## src/rtl/switch_onehot_decoder_pkg.sv

```systemverilog
`default_nettype none
// +--------------------------------------------------------------------+
// | switch_onehot_decoder_pkg : shared constants, clog2 and decode fn  |
// | Rev 1.0                                                            |
// +--------------------------------------------------------------------+
package switch_onehot_decoder_pkg;

  localparam int c_MAX_IN_W  = 6;
  localparam int c_MAX_OUT_W = (1 << c_MAX_IN_W) - 1;

  // Board default: enough hold time to ride out contact bounce at the system clock.
  localparam int c_DEFAULT_DEBOUNCE_CYCLES = 16;

  function automatic int clog2(input int value);
    int r;
    int v;
    r = 0;
    v = value - 1;
    for (int i = 0; i < 32; i++) begin
      if (v > 0) begin
        r = r + 1;
        v = v >>> 1;
      end
    end
    return r;
  endfunction

  // Code 0 lights nothing; code k lights bit k-1.
  function automatic logic [c_MAX_OUT_W-1:0] dec(input logic [c_MAX_IN_W-1:0] k);
    logic [c_MAX_OUT_W-1:0] r;
    r = '0;
    if (k != '0) begin
      r = c_MAX_OUT_W'(1) << (k - c_MAX_IN_W'(1));
    end
    return r;
  endfunction

endpackage : switch_onehot_decoder_pkg
`default_nettype wire

```

## src/rtl/switch_onehot_decoder_bus_debounce.sv

```systemverilog
`default_nettype none
// +--------------------------------------------------------------------+
// | bus_debounce : two-flop synchroniser plus whole-word debouncer     |
// | Rev 1.0                                                            |
// +--------------------------------------------------------------------+
module bus_debounce
  import switch_onehot_decoder_pkg::*;
#(
  parameter int W               = 2,
  parameter int DEBOUNCE_CYCLES = c_DEFAULT_DEBOUNCE_CYCLES
) (
  input  logic         clk,
  input  logic         rst_n,
  input  logic [W-1:0] din,
  output logic [W-1:0] stable
);

  localparam int                 c_CNT_W    = clog2(DEBOUNCE_CYCLES);
  localparam logic [c_CNT_W-1:0] c_CNT_LAST = c_CNT_W'(DEBOUNCE_CYCLES - 1);

  logic [W-1:0]       r_sync1;
  logic [W-1:0]       r_sync2;
  logic [W-1:0]       r_cand;
  logic [W-1:0]       r_stable;
  logic [c_CNT_W-1:0] r_cnt;

  // Any difference against the candidate restarts the hold count, so a glitch
  // landing on the accept edge wins over the old candidate.
  always_ff @(posedge clk or negedge rst_n) begin
    if (!rst_n) begin
      r_sync1  <= '0;
      r_sync2  <= '0;
      r_cand   <= '0;
      r_stable <= '0;
      r_cnt    <= '0;
    end else begin
      r_sync1 <= din;
      r_sync2 <= r_sync1;
      if (r_sync2 != r_cand) begin
        r_cand <= r_sync2;
        r_cnt  <= '0;
      end else if (r_cnt != c_CNT_LAST) begin
        r_cnt <= r_cnt + c_CNT_W'(1);
      end else begin
        r_stable <= r_cand;
      end
    end
  end

  assign stable = r_stable;

endmodule : bus_debounce
`default_nettype wire

```

## src/rtl/switch_onehot_decoder.sv

```systemverilog
`default_nettype none
// +--------------------------------------------------------------------+
// | switch_onehot_decoder : debounced switch code to one-hot LED drive |
// | Rev 1.0                                                            |
// +--------------------------------------------------------------------+
module switch_onehot_decoder
  import switch_onehot_decoder_pkg::*;
#(
  parameter int IN_W            = 2,
  parameter int OUT_W           = (1 << IN_W) - 1,
  parameter int DEBOUNCE_CYCLES = c_DEFAULT_DEBOUNCE_CYCLES
) (
  input  logic             clk,
  input  logic             rst_n,
  input  logic [IN_W-1:0]  switch,
  input  logic             en,
  input  logic             lamp_test,
  output logic [OUT_W-1:0] led,
  output logic [IN_W-1:0]  code,
  output logic             changed
);

  logic [IN_W-1:0]  w_stable;
  logic [OUT_W-1:0] w_dec;
  logic [OUT_W-1:0] w_led_nxt;

  logic [IN_W-1:0]  r_code;
  logic [OUT_W-1:0] r_led;
  logic             r_changed;

  bus_debounce #(
    .W               (IN_W),
    .DEBOUNCE_CYCLES (DEBOUNCE_CYCLES)
  ) u_debounce (
    .clk    (clk),
    .rst_n  (rst_n),
    .din    (switch),
    .stable (w_stable)
  );

  assign w_dec = OUT_W'(dec(c_MAX_IN_W'(w_stable)));

  // Lamp test beats enable; neither touches the code path.
  always_comb begin
    w_led_nxt = w_dec;
    if (lamp_test) begin
      w_led_nxt = '1;
    end else if (!en) begin
      w_led_nxt = '0;
    end
  end

  always_ff @(posedge clk or negedge rst_n) begin
    if (!rst_n) begin
      r_code    <= '0;
      r_led     <= '0;
      r_changed <= 1'b0;
    end else begin
      r_code    <= w_stable;
      r_changed <= (w_stable != r_code);
      r_led     <= w_led_nxt;
    end
  end

  assign led     = r_led;
  assign code    = r_code;
  assign changed = r_changed;

endmodule : switch_onehot_decoder
`default_nettype wire

```

## config.mk

```make
export PLATFORM = asap7
export DESIGN_NAME = switch_onehot_decoder
export DESIGN_NICKNAME = d
export VERILOG_FILES = /design/src/rtl/switch_onehot_decoder_pkg.sv /design/src/rtl/switch_onehot_decoder_bus_debounce.sv /design/src/rtl/switch_onehot_decoder.sv
export SDC_FILE = /design/constraint.sdc
export NUM_CORES = 1
export LEC_CHECK = 0
export ABC_AREA = 1
export BUFFER_PORTS_ARGS = -buffer_cell BUFx3_ASAP7_75t_R
export CAP_MARGIN = 20
export CORE_MARGIN = 1
export CORE_UTILIZATION = 58
export CORNER = WC
export CTS_BUF_LIST = BUFx4_ASAP7_75t_R
export CTS_CLUSTER_DIAMETER = 50
export DETAILED_ROUTE_END_ITERATION = 8
export PLACE_DENSITY = 0.82
export SYNTH_ARGS = -nofsm -noshare
export SYNTH_HDL_FRONTEND = slang
export SYNTH_SLANG_ARGS = --single-unit
```

## constraint.sdc

```tcl
# times in ps, capacitances in fF
create_clock -name clk -period 320 [get_ports clk]
set_input_delay 96 -clock clk [delete_from_list [all_inputs] [get_ports clk]]
set_output_delay 96 -clock clk [all_outputs]
set_load 10 [all_outputs]
```

==> Yosys cells after proc, flatten, opt, wreduce, memory -nomap -nowiden <==
Index checks and enable logic that the tools add are counted.
{ "op_classes": {"n_addsub": 2, "n_eq_ne": 3, "n_shift": 1, "mux": 5, "n_bitwise": 2, "reduce_logical": 3} }
{ "op_table": {"columns": ["operator", "count"], "rows": [
  ["$mux 3", 3],
  ["$mux 4", 2],
  ["$shl 1x6->3 const A", 1],
  ["$add 4x1->4 const B", 1],
  ["$ne 2x2->1", 2],
  ["$ne 4x4->1 const B", 1],
  ["$reduce_bool 2->1", 2],
  ["$sub 2x1->3 const B", 1],
  ["$not 1->1", 2],
  ["$reduce_and 2->1", 1]
]} }
{ "totals": {"register_bits": 18, "inputBits": 6, "output_inout_bits": 6, "elab_cells": 24} }

==> Logic depth before layout (Yosys ltp) <==
Gate-level depths: netlist of the first run.
{ "logic_depth": {"word_depth": 5, "mapped_depth": 5, "mapped_depth_nobuf": 5} }

==> By module <==
From an unflattened synthesis of the first run, not the netlist that was laid out.
{ "unflattened": {"cells_unflattened": 65, "hier_area_um2": 11.489} }
{ "modules_own_cells": {"columns": ["mod", "n_inst", "cells_each", "area_per_inst_um2", "seq_area_each_um2"], "rows": [
  ["bus_debounce", 1, 42, 7.800, 4.549],
  ["switch_onehot_decoder", 1, 23, 3.689, 2.274]
]} }

==> Worst setup path after synthesis of the first run <==
Ideal clock, no wire load.
{ "synth_timing": {"kind": "register -> output", "from": "register r_code[0] (netlist: code[0])", "to": "output port code[0]", "t_arrival_ps": 170.4, "required_ps": 224.0, "path_slack_ps": 53.6, "path_stages_with_launch": 2, "path_buffers": 0, "path_cell_list": "DFFASRHQNx1 > INVx1"} }
{ "synth_lines": {"columns": ["element", "line_no", "text"], "rows": [
  ["start: declaration", "switch_onehot_decoder.sv:27", "logic [IN_W-1:0] r_code;"],
  ["start signal: assignment", "switch_onehot_decoder.sv:59", "r_code <= w_stable;"],
  ["end: declaration", "switch_onehot_decoder.sv:19", "output logic [IN_W-1:0] code,"]
]} }
No word-level cell between the ends.

==> Worst setup path in the final report of the first run <==
{ "layout_timing": {"from": "register r_code[0] (netlist: code[0])", "to": "output port code[0]"} }
No word-level cell between the ends.

==> impl_metrics.tcl, run 1 <==
set metrics [dict create \
    cp-start-kind "register" \
    cts.sinks 18 \
    drive_gt1_frac 0.389 \
    yosys_warnings 1 \
    cp-startpoint "code[0]$_DFF_PN0_" \
    r2r_start "u_debounce.r_cnt[0]$_DFFE_PN0P_" \
    viasPerCell 5.03 \
    cts_hold_buf 0 \
    io_pins 12 \
    mostFrequentLayoutCells "DFFASRHQNx1 (18), TIEHIx1 (18), INVx1 (12), BUFx6f (6), BUFx3 (5)" \
    drtPass1Iterations 1 \
    multiInputGateArea_sq_um 3.65 \
    grt_use_total 0.0554 \
    reg2reg_depth 5 \
    violations "setup timing" \
    grt_pass1_wl_microns 281 \
    holdWs_ps 21.0 \
    dp_cells 120 \
    wl_m3_microns 92 \
    max_slew_margin 0.755 \
    place.gp.congestion 0.514 \
    place_ws_ps 47.4 \
    fin_setup_tns_ps -22.8 \
    wl_m2_microns 50 \
    hold_class "input pin to register" \
    setup_viol_count_final 2 \
    fin_crit_sh 1.05 \
    wl_m4_microns 11 \
    p_per_area_nw_per_um2 5400 \
    start_util 0.641 \
    tightest_slew_ps 78.6 \
    cellLeakagePower_nw 143 \
    die_h_microns 6.40 \
    fin_total_pwr_mw 0.0789 \
    numPortBuffers 11 \
    finish.utilization 0.834 \
    p_comb_frac 0.163 \
    nets 103 \
    drv_slew 0 \
    clock_path_buffers 2 \
    switching_power_mw 0.0226 \
    ys_types 16 \
    grt_overflow 0 \
    hp-start "switch[0]" \
    num_antenna_cells 0 \
    hold_violations 0 \
    clockRootBuffer "BUFx4" \
    finalNonFillerCells 125 \
    p_int_mw 0.0561 \
    worstPathRequired_ps 224 \
    clock_latency_ps 71 \
    rsz0062_at_grt "yes" \
    ir_drop_mv 2.44 \
    finalCriticalPeriod_ps 335 \
    drc 0 \
    ys_seq_elements 18 \
    yosysSeqAreaShare 0.609 \
    via_count 629 \
    wirelength_microns 161 \
    n_fill_cell 66 \
    maxCapViolCount 0 \
    dp_hpwl_microns 116 \
    drt-wirelength-per-cell_microns 1.29 \
    numCtsBuffers 3 \
    core-area_sq_um 17.5 \
    die_area_sq_um 40.9 \
    grt_max_degree 19 \
    swShare 0.287 \
    row_count 15 \
    status "finished, violations left" \
    clockPowerShare 0.342 \
    min_path_cells 1 \
    clk_pin_slew_ps 29 \
    arrival_ps 239 \
    area.growth.synth_to_final_pct 30.2 \
    synth_area_sq_um 11.2 \
    grt_pass1_vias 623 \
    die_w_microns 6.40 \
    cts-htree-levels 1 \
    syn_inst 62 \
    syn_area_per_cell_sq_um 0.181 \
    cts_tree "built" \
    ant_nets 0 \
    final.setup.worst_slack_ps -15.5 \
    dpl_cell_area_sq_um 13.8 \
    power_frac_seq 0.495 \
    crit_type "register to primary output" \
    crit_fanout 2 \
    end_kind "primary output" \
    final_area_sq_um 14.6 \
    fmax_mhz 2980 \
    drtIter0Drc 0 \
    seq_area_sq_um 6.82 \
    fin_skew_ps 3.50 \
]
-- area by class of cell --
class,count,share of cell area
flip-flops and latches,18,0.468
repair buffers,13,0.0999
clock buffers,3,0.0210
multi-input cells,28,0.250
tie cells,18,0.0539
inverters,15,0.0480
well taps,30,0.0599
-- registers in the layout, summed over array words and instances (netlist names) --
| name | cells |
|---|---|
| u_debounce.r_cnt | 4 |
| led | 3 |
| code | 2 |
| u_debounce.r_cand | 2 |
| u_debounce.r_sync1 | 2 |
| u_debounce.r_sync2 | 2 |
| u_debounce.stable | 2 |
| changed | 1 |
-- logic make-up (layout without fill, tap and decap cells) --
logic type      after synthesis  in the layout  share of synthesized area
other cells                   1             18                    0.00390
flops                        18             18                      0.609
compound gates               11             11                      0.108
buf+inv                      15             31                     0.0624
xor+xnor                      7              7                      0.100
simple gates                 10             10                      0.117
-- path summary, 6_finish.rpt --
check	endpoint	slack [ps]
setup / recovery	code[0]	-15
hold reg to reg	u_debounce.r_sync2[1]$_DFF_PN0_	70
max in group asynchronous	u_debounce.r_cnt[1]$_DFFE_PN0P_	272
min in group asynchronous	u_debounce.r_sync1[0]$_DFF_PN0_	23
setup reg to reg	u_debounce.stable[1]$_DFFE_PN0P_	43
hold / removal	u_debounce.r_sync1[0]$_DFF_PN0_	21
-- synth_stat cells --
master       number  area share
NAND2x1           1      0.0078
AND2x2            3       0.023
DFFASRHQNx1      18        0.61
NAND2x2           2       0.026
NOR2x2            2       0.026
INVx1            12       0.047
AO21x1            3       0.023
OAI21x1           4       0.042
TIEHIx1           1      0.0039
OA21x2            3       0.027
XNOR2x2           4       0.057
INVx2             3       0.016
NAND3x2           1       0.026
NOR2x1            1      0.0078
AOI211x1          1       0.016
XOR2x2            3       0.043
-- layer usage --
layer / part of all wire / global-route usage
M7: 0 / 0
M6: 0 / 0
M5: 0.043 / 0.0302
M4: 0.068 / 0.0194
M3: 0.57 / 0.115
M2: 0.31 / 0.108
-- repair_timing --
item / CTS / global route
setup endpoints to repair: 6 / 6
gates cloned: 0 / 0
setup buffers: 2 / 0
resized for setup: 11 / 1
-- worst max-delay path: stages (launching register included) --
cell         delay [ps]
DFFASRHQNx1         100
INVx1                28
BUFx6f               39
-- power by group through the flow --
stage               logic [mW]  clock network (mW)  registers, mW
global route            0.0134              0.0291         0.0391
global placement        0.0121                   0         0.0398
floorplan              0.00901                   0         0.0397
finish                  0.0128              0.0270         0.0390
CTS                     0.0127              0.0276         0.0390
detailed placement      0.0122                   0         0.0399
(Power assumes the default switching activity.)
==> inputs of run 2 (changes only) <==
- CORE_ASPECT_RATIO: not set -> 1.1
- SYNTH_HIERARCHICAL: not set -> 1
- SYNTH_MINIMUM_KEEP_SIZE: not set -> 0
- clock period: 320 -> 370 ps (I/O delays scaled with it)
==> impl_metrics.tcl, run 2 <==
set metrics [dict create \
    critPathMaxStageDelay_ps 105 \
    start_util 0.631 \
    crit_type "register to primary output" \
    cp-startpoint "code[1]$_DFF_PN0_" \
    cp-start-kind "register" \
    grt_pass1_wl_microns 242 \
    drtIter0Drc 12 \
    via_count 582 \
    mostFrequentLayoutCells "DFFASRHQNx1 (18), TIEHIx1 (18), INVx1 (16), BUFx3 (11), OAI21x1 (7)" \
    die_area_sq_um 41.6 \
    setup_viol_count_final 0 \
    cts.sinks 18 \
    clockPowerShare 0.366 \
    drtPass1Iterations 2 \
    wl_m4_microns 10 \
    ant_nets 0 \
    grt_overflow 0 \
    yosys_warnings 33 \
    die_w_microns 6.24 \
    yosysSeqAreaShare 0.594 \
    swShare 0.303 \
    crit_chain "INVx1, BUFx3" \
    cellLeakagePower_nw 125 \
    grt_pass1_vias 618 \
    numCtsBuffers 3 \
    num_antenna_cells 0 \
    wirelength_microns 130 \
    cts_tree "built" \
    drive_gt1_frac 0.323 \
    nets 103 \
    ys_types 16 \
    synth_top_area_frac 0.594 \
    synth.most_common_cell "DFFASRHQNx1" \
    async_flop_share 1.00 \
    drv_slew 0 \
    fmax_mhz 2780 \
    core-area_sq_um 18.2 \
    wl_m2_microns 40 \
    synth_area_leader_cell "DFFASRHQNx1" \
    drt-wirelength-per-cell_microns 1.02 \
    place.gp.congestion 0.520 \
    grt_max_degree 19 \
    row_count 16 \
    clk_pin_slew_ps 31 \
    power_frac_seq 0.483 \
    switching_power_mw 0.0211 \
    r2r_start "u_debounce/r_cnt[0]$_DFFE_PN0P_" \
    final_area_sq_um 14.4 \
    cts_hold_buf 0 \
    worstPathRequired_ps 259 \
    dp_hpwl_microns 107 \
    fin_crit_sh 0.972 \
    status "finished, final reports clean" \
    hold_violations 0 \
    finalNonFillerCells 128 \
    clock_latency_ps 73 \
    largest_reg_flops 4 \
    hold_class "input pin to register" \
    drc 0 \
    tightest_slew_ps 106 \
    dpl_cell_area_sq_um 14.1 \
    cts_setup_buffers 0 \
    synth_common_cells "DFFASRHQNx1 (18), INVx1 (16), OAI21x1 (7)" \
    numPortBuffers 11 \
    critPathSlowestCell "DFFASRHQNx1" \
    fin_total_pwr_mw 0.0697 \
    crit_fanout 2 \
    grt_use_total 0.0502 \
    cts-htree-levels 1 \
    hp-start "switch[1]" \
    rsz0062_at_grt "no" \
    dp_cells 124 \
    finalCriticalPeriod_ps 360 \
    ys_seq_elements 18 \
    p_comb_frac 0.151 \
    viasPerCell 4.55 \
    clock_path_buffers 2 \
    fin_skew_ps 4.15 \
    p_int_mw 0.0484 \
    post_cts_resize_count 0 \
    p_per_area_nw_per_um2 4820 \
    synth_area_sq_um 11.5 \
    regMostFlops "u_debounce/r_cnt" \
    ir_drop_mv 1.95 \
    wl_m3_microns 70 \
    die_h_microns 6.67 \
    io_pins 12 \
    syn_inst 65 \
    area.growth.synth_to_final_pct 25.8 \
    arrival_ps 249 \
    maxCapViolCount 0 \
    fin_setup_tns_ps 0 \
    synth_flop_cell "DFFASRHQNx1" \
    end_kind "primary output" \
    syn_area_per_cell_sq_um 0.177 \
    clockRootBuffer "BUFx4" \
    synthTopCellsByArea "DFFASRHQNx1 (59%), OAI21x1 (7.1%), INVx1 (6.1%)" \
    max_slew_margin 0.669 \
]
## run 2: final cells by class
type                    instances  area [sq um]
flip-flops and latches         18          6.82
tie cells                      18         0.787
well taps                      32         0.933
fillers                        90          3.75
inverters                      17         0.758
repair buffers                 11         0.962
clock buffers                   3         0.306
clock inverters                 1        0.0583
multi-input cells              28          3.82
## run 2: per-stage QoR
step	util	setup slack (ps)	hold slack (ps)
after global placement	0.774	95.4	68.1
after detailed placement	0.774	93.6	69.2
after CTS	0.794	9.50	33.0
after global routing	0.794	0.722	30.4
final	0.794	10.2	33.9
after floorplan	-	79.6	67.2
## run 2: power groups by stage
stage / sequential, mW / clock [mW] / combinational, mW
floorplan: 0.0344 / 0 / 0.00775
global placement: 0.0345 / 0 / 0.0104
detailed placement: 0.0345 / 0 / 0.0105
CTS: 0.0337 / 0.0258 / 0.0105
global route: 0.0338 / 0.0273 / 0.0110
finish: 0.0337 / 0.0255 / 0.0105
## run 2: kinds of logic after synthesis
| kind of cell | count (synthesis) | synth area share |
|---|---|---|
| buffers and inverters | 17 | 0.0660 |
| AO/OA/AOI/OAI | 11 | 0.113 |
| flip-flops | 18 | 0.594 |
| other | 2 | 0.00761 |
| AND/OR/NAND/NOR | 10 | 0.119 |
| XOR/XNOR | 7 | 0.100 |
## run 2: worst paths after layout
path,to,slack [ps],cells after the start
worst max-delay path,code[1],10,2
worst min-delay path,u_debounce/r_sync1[1]$_DFF_PN0_,34,1
worst max register to register,u_debounce/stable[1]$_DFFE_PN0P_,98,5
worst min register to register,u_debounce/r_sync2[1]$_DFF_PN0_,69,1
max in group asynchronous,u_debounce/r_cnt[0]$_DFFE_PN0P_,309,1
min in group asynchronous,led[2]$_DFF_PN0_,36,1
## run 2: per-layer routing
metal | global-route usage | vias to the layer above
M3 | 0.104 | 17
M7 | 0 | -
M1 | - | 228
M5 | 0.0363 | 2
M6 | 0 | 0
M2 | 0.0806 | 324
M4 | 0.0281 | 11
## run 2: worst max-delay path: cells and delay by family, from the launching register on
family / cells / cell delay (ps)
flops: 1 / 105
buf+inv: 2 / 69
==> inputs of run 3 (changes only) <==
--- a/config.mk
+++ b/config.mk
@@ -9,5 +9,4 @@
 export BUFFER_PORTS_ARGS = -buffer_cell BUFx3_ASAP7_75t_R
 export CAP_MARGIN = 20
-export CORE_ASPECT_RATIO = 1.1
 export CORE_MARGIN = 1
 export CORE_UTILIZATION = 58
==> constraint.sdc (replaced) <==
# times in ps, capacitances in fF
create_clock -name clk -period 370 [get_ports clk]
set_input_delay 55.5 -clock clk [delete_from_list [all_inputs] [get_ports clk]]
set_output_delay 55.5 -clock clk [all_outputs]
set_load 10 [all_outputs]
==> impl_metrics.tcl, run 3 (synthesized netlist as in run 2, its figures left out) <==
set metrics [dict create \
    row_count 16 \
    cts_setup_buffers 0 \
    reg2reg_depth 4 \
    cts.sinks 18 \
    numCtsBuffers 3 \
    die_h_microns 6.45 \
    wl_m3_microns 85 \
    cts_hold_buf 3 \
    fin_setup_tns_ps 0 \
    dpl_cell_area_sq_um 14.1 \
    clockRootBuffer "BUFx4" \
    grt_overflow 0 \
    regMostFlops "u_debounce/r_cnt" \
    hold_class "input pin to asynchronous set/reset pin" \
    ir_drop_mv 1.87 \
    place_ws_ps 97.1 \
    end_kind "primary output" \
    holdWs_ps 3.44 \
    final_area_sq_um 14.7 \
    io_pins 12 \
    wl_m4_microns 10 \
    worstPathRequired_ps 315 \
    clock_path_buffers 2 \
    cts_tree "built" \
    clk_pin_slew_ps 31 \
    grt_pass1_wl_microns 276 \
    max_slew_margin 0.690 \
    ant_nets 0 \
    drtIter0Drc 15 \
    finalCriticalPeriod_ps 303 \
    drtPass1Iterations 2 \
    p_per_area_nw_per_um2 4780 \
    area.growth.synth_to_final_pct 27.7 \
    power_frac_seq 0.481 \
    viasPerCell 4.70 \
    fin_skew_ps 4.03 \
    cp-startpoint "code[1]$_DFF_PN0_" \
    rsz0062_at_grt "no" \
    cellLeakagePower_nw 128 \
    dp_hpwl_microns 118 \
    mostFrequentLayoutCells "DFFASRHQNx1 (18), TIEHIx1 (18), INVx1 (16), BUFx3 (11), OAI21x1 (7)" \
    post_cts_resize_count 0 \
    die_w_microns 6.45 \
    clockPowerShare 0.361 \
    arrival_ps 248 \
    finish.utilization 0.776 \
    r2r_slack_ps 98 \
    status "finished, final reports clean" \
    crit_fanout 2 \
    place.gp.congestion 0.506 \
    clock_latency_ps 73 \
    cp-start-kind "register" \
    wl_m2_microns 50 \
    switching_power_mw 0.0213 \
    p_int_mw 0.0488 \
    grt_pass1_vias 623 \
    fin_total_pwr_mw 0.0702 \
    r2r_start "u_debounce/r_cand[0]$_DFFE_PN0P_" \
    hold_violations 0 \
    maxCapViolCount 0 \
    nets 106 \
    grt_max_degree 19 \
    crit_type "register to primary output" \
    dp_cells 124 \
    start_util 0.608 \
    via_count 616 \
    fin_crit_sh 0.820 \
    fmax_mhz 3300 \
    numPortBuffers 11 \
    drc 0 \
    setup_viol_count_final 0 \
    drt-wirelength-per-cell_microns 1.18 \
    tightest_slew_ps 99.1 \
    wirelength_microns 154 \
    swShare 0.304 \
    num_antenna_cells 0 \
    largest_reg_flops 4 \
    die_area_sq_um 41.6 \
    drv_slew 0 \
    grt_use_total 0.0536 \
    drive_gt1_frac 0.343 \
    finalNonFillerCells 131 \
    core-area_sq_um 18.9 \
    p_comb_frac 0.158 \
    final.setup.worst_slack_ps 66.7 \
    highest_layer "M5" \
    cts-htree-levels 1 \
]
## run 3: final timing paths
path / endpoint
hold / removal: u_debounce/r_sync2[0]$_DFF_PN0_
setup reg to reg: u_debounce/stable[1]$_DFFE_PN0P_
hold reg to reg: u_debounce/r_sync2[1]$_DFF_PN0_
max in group asynchronous: u_debounce/r_cnt[1]$_DFFE_PN0P_
min in group clk: u_debounce/r_sync1[0]$_DFF_PN0_
setup / recovery: code[1]
## run 3: final cells by class
type / count / area (sq um)
clock buffers: 3 / 0.306
clock inverters: 1 / 0.0583
fillers: 89 / 4.23
inverters: 17 / 0.758
multi-input cells: 28 / 3.82
flip-flops and latches: 18 / 6.82
well taps: 32 / 0.933
tie cells: 18 / 0.787
repair buffers: 14 / 1.18
## run 3: routing by layer
layer,vias to the layer above,global-route usage
M5,0,0.0311
M6,0,0
M4,14,0.0192
M1,234,-
M7,-,0
M3,30,0.116
M2,338,0.0965
## run 3: critical path, cell delays in order (launching register included)
cell,delay [ps]
DFFASRHQNx1,105
INVx1,22
BUFx3,48
## run 3: power groups by stage
| stage | combinational (mW) | clock, mW | sequential (mW) |
|---|---|---|---|
| finish | 0.0111 | 0.0253 | 0.0337 |
| global route | 0.0117 | 0.0272 | 0.0338 |
| CTS | 0.0110 | 0.0257 | 0.0337 |
| detailed placement | 0.0106 | 0 | 0.0345 |
| global placement | 0.0104 | 0 | 0.0345 |
| floorplan | 0.00775 | 0 | 0.0344 |
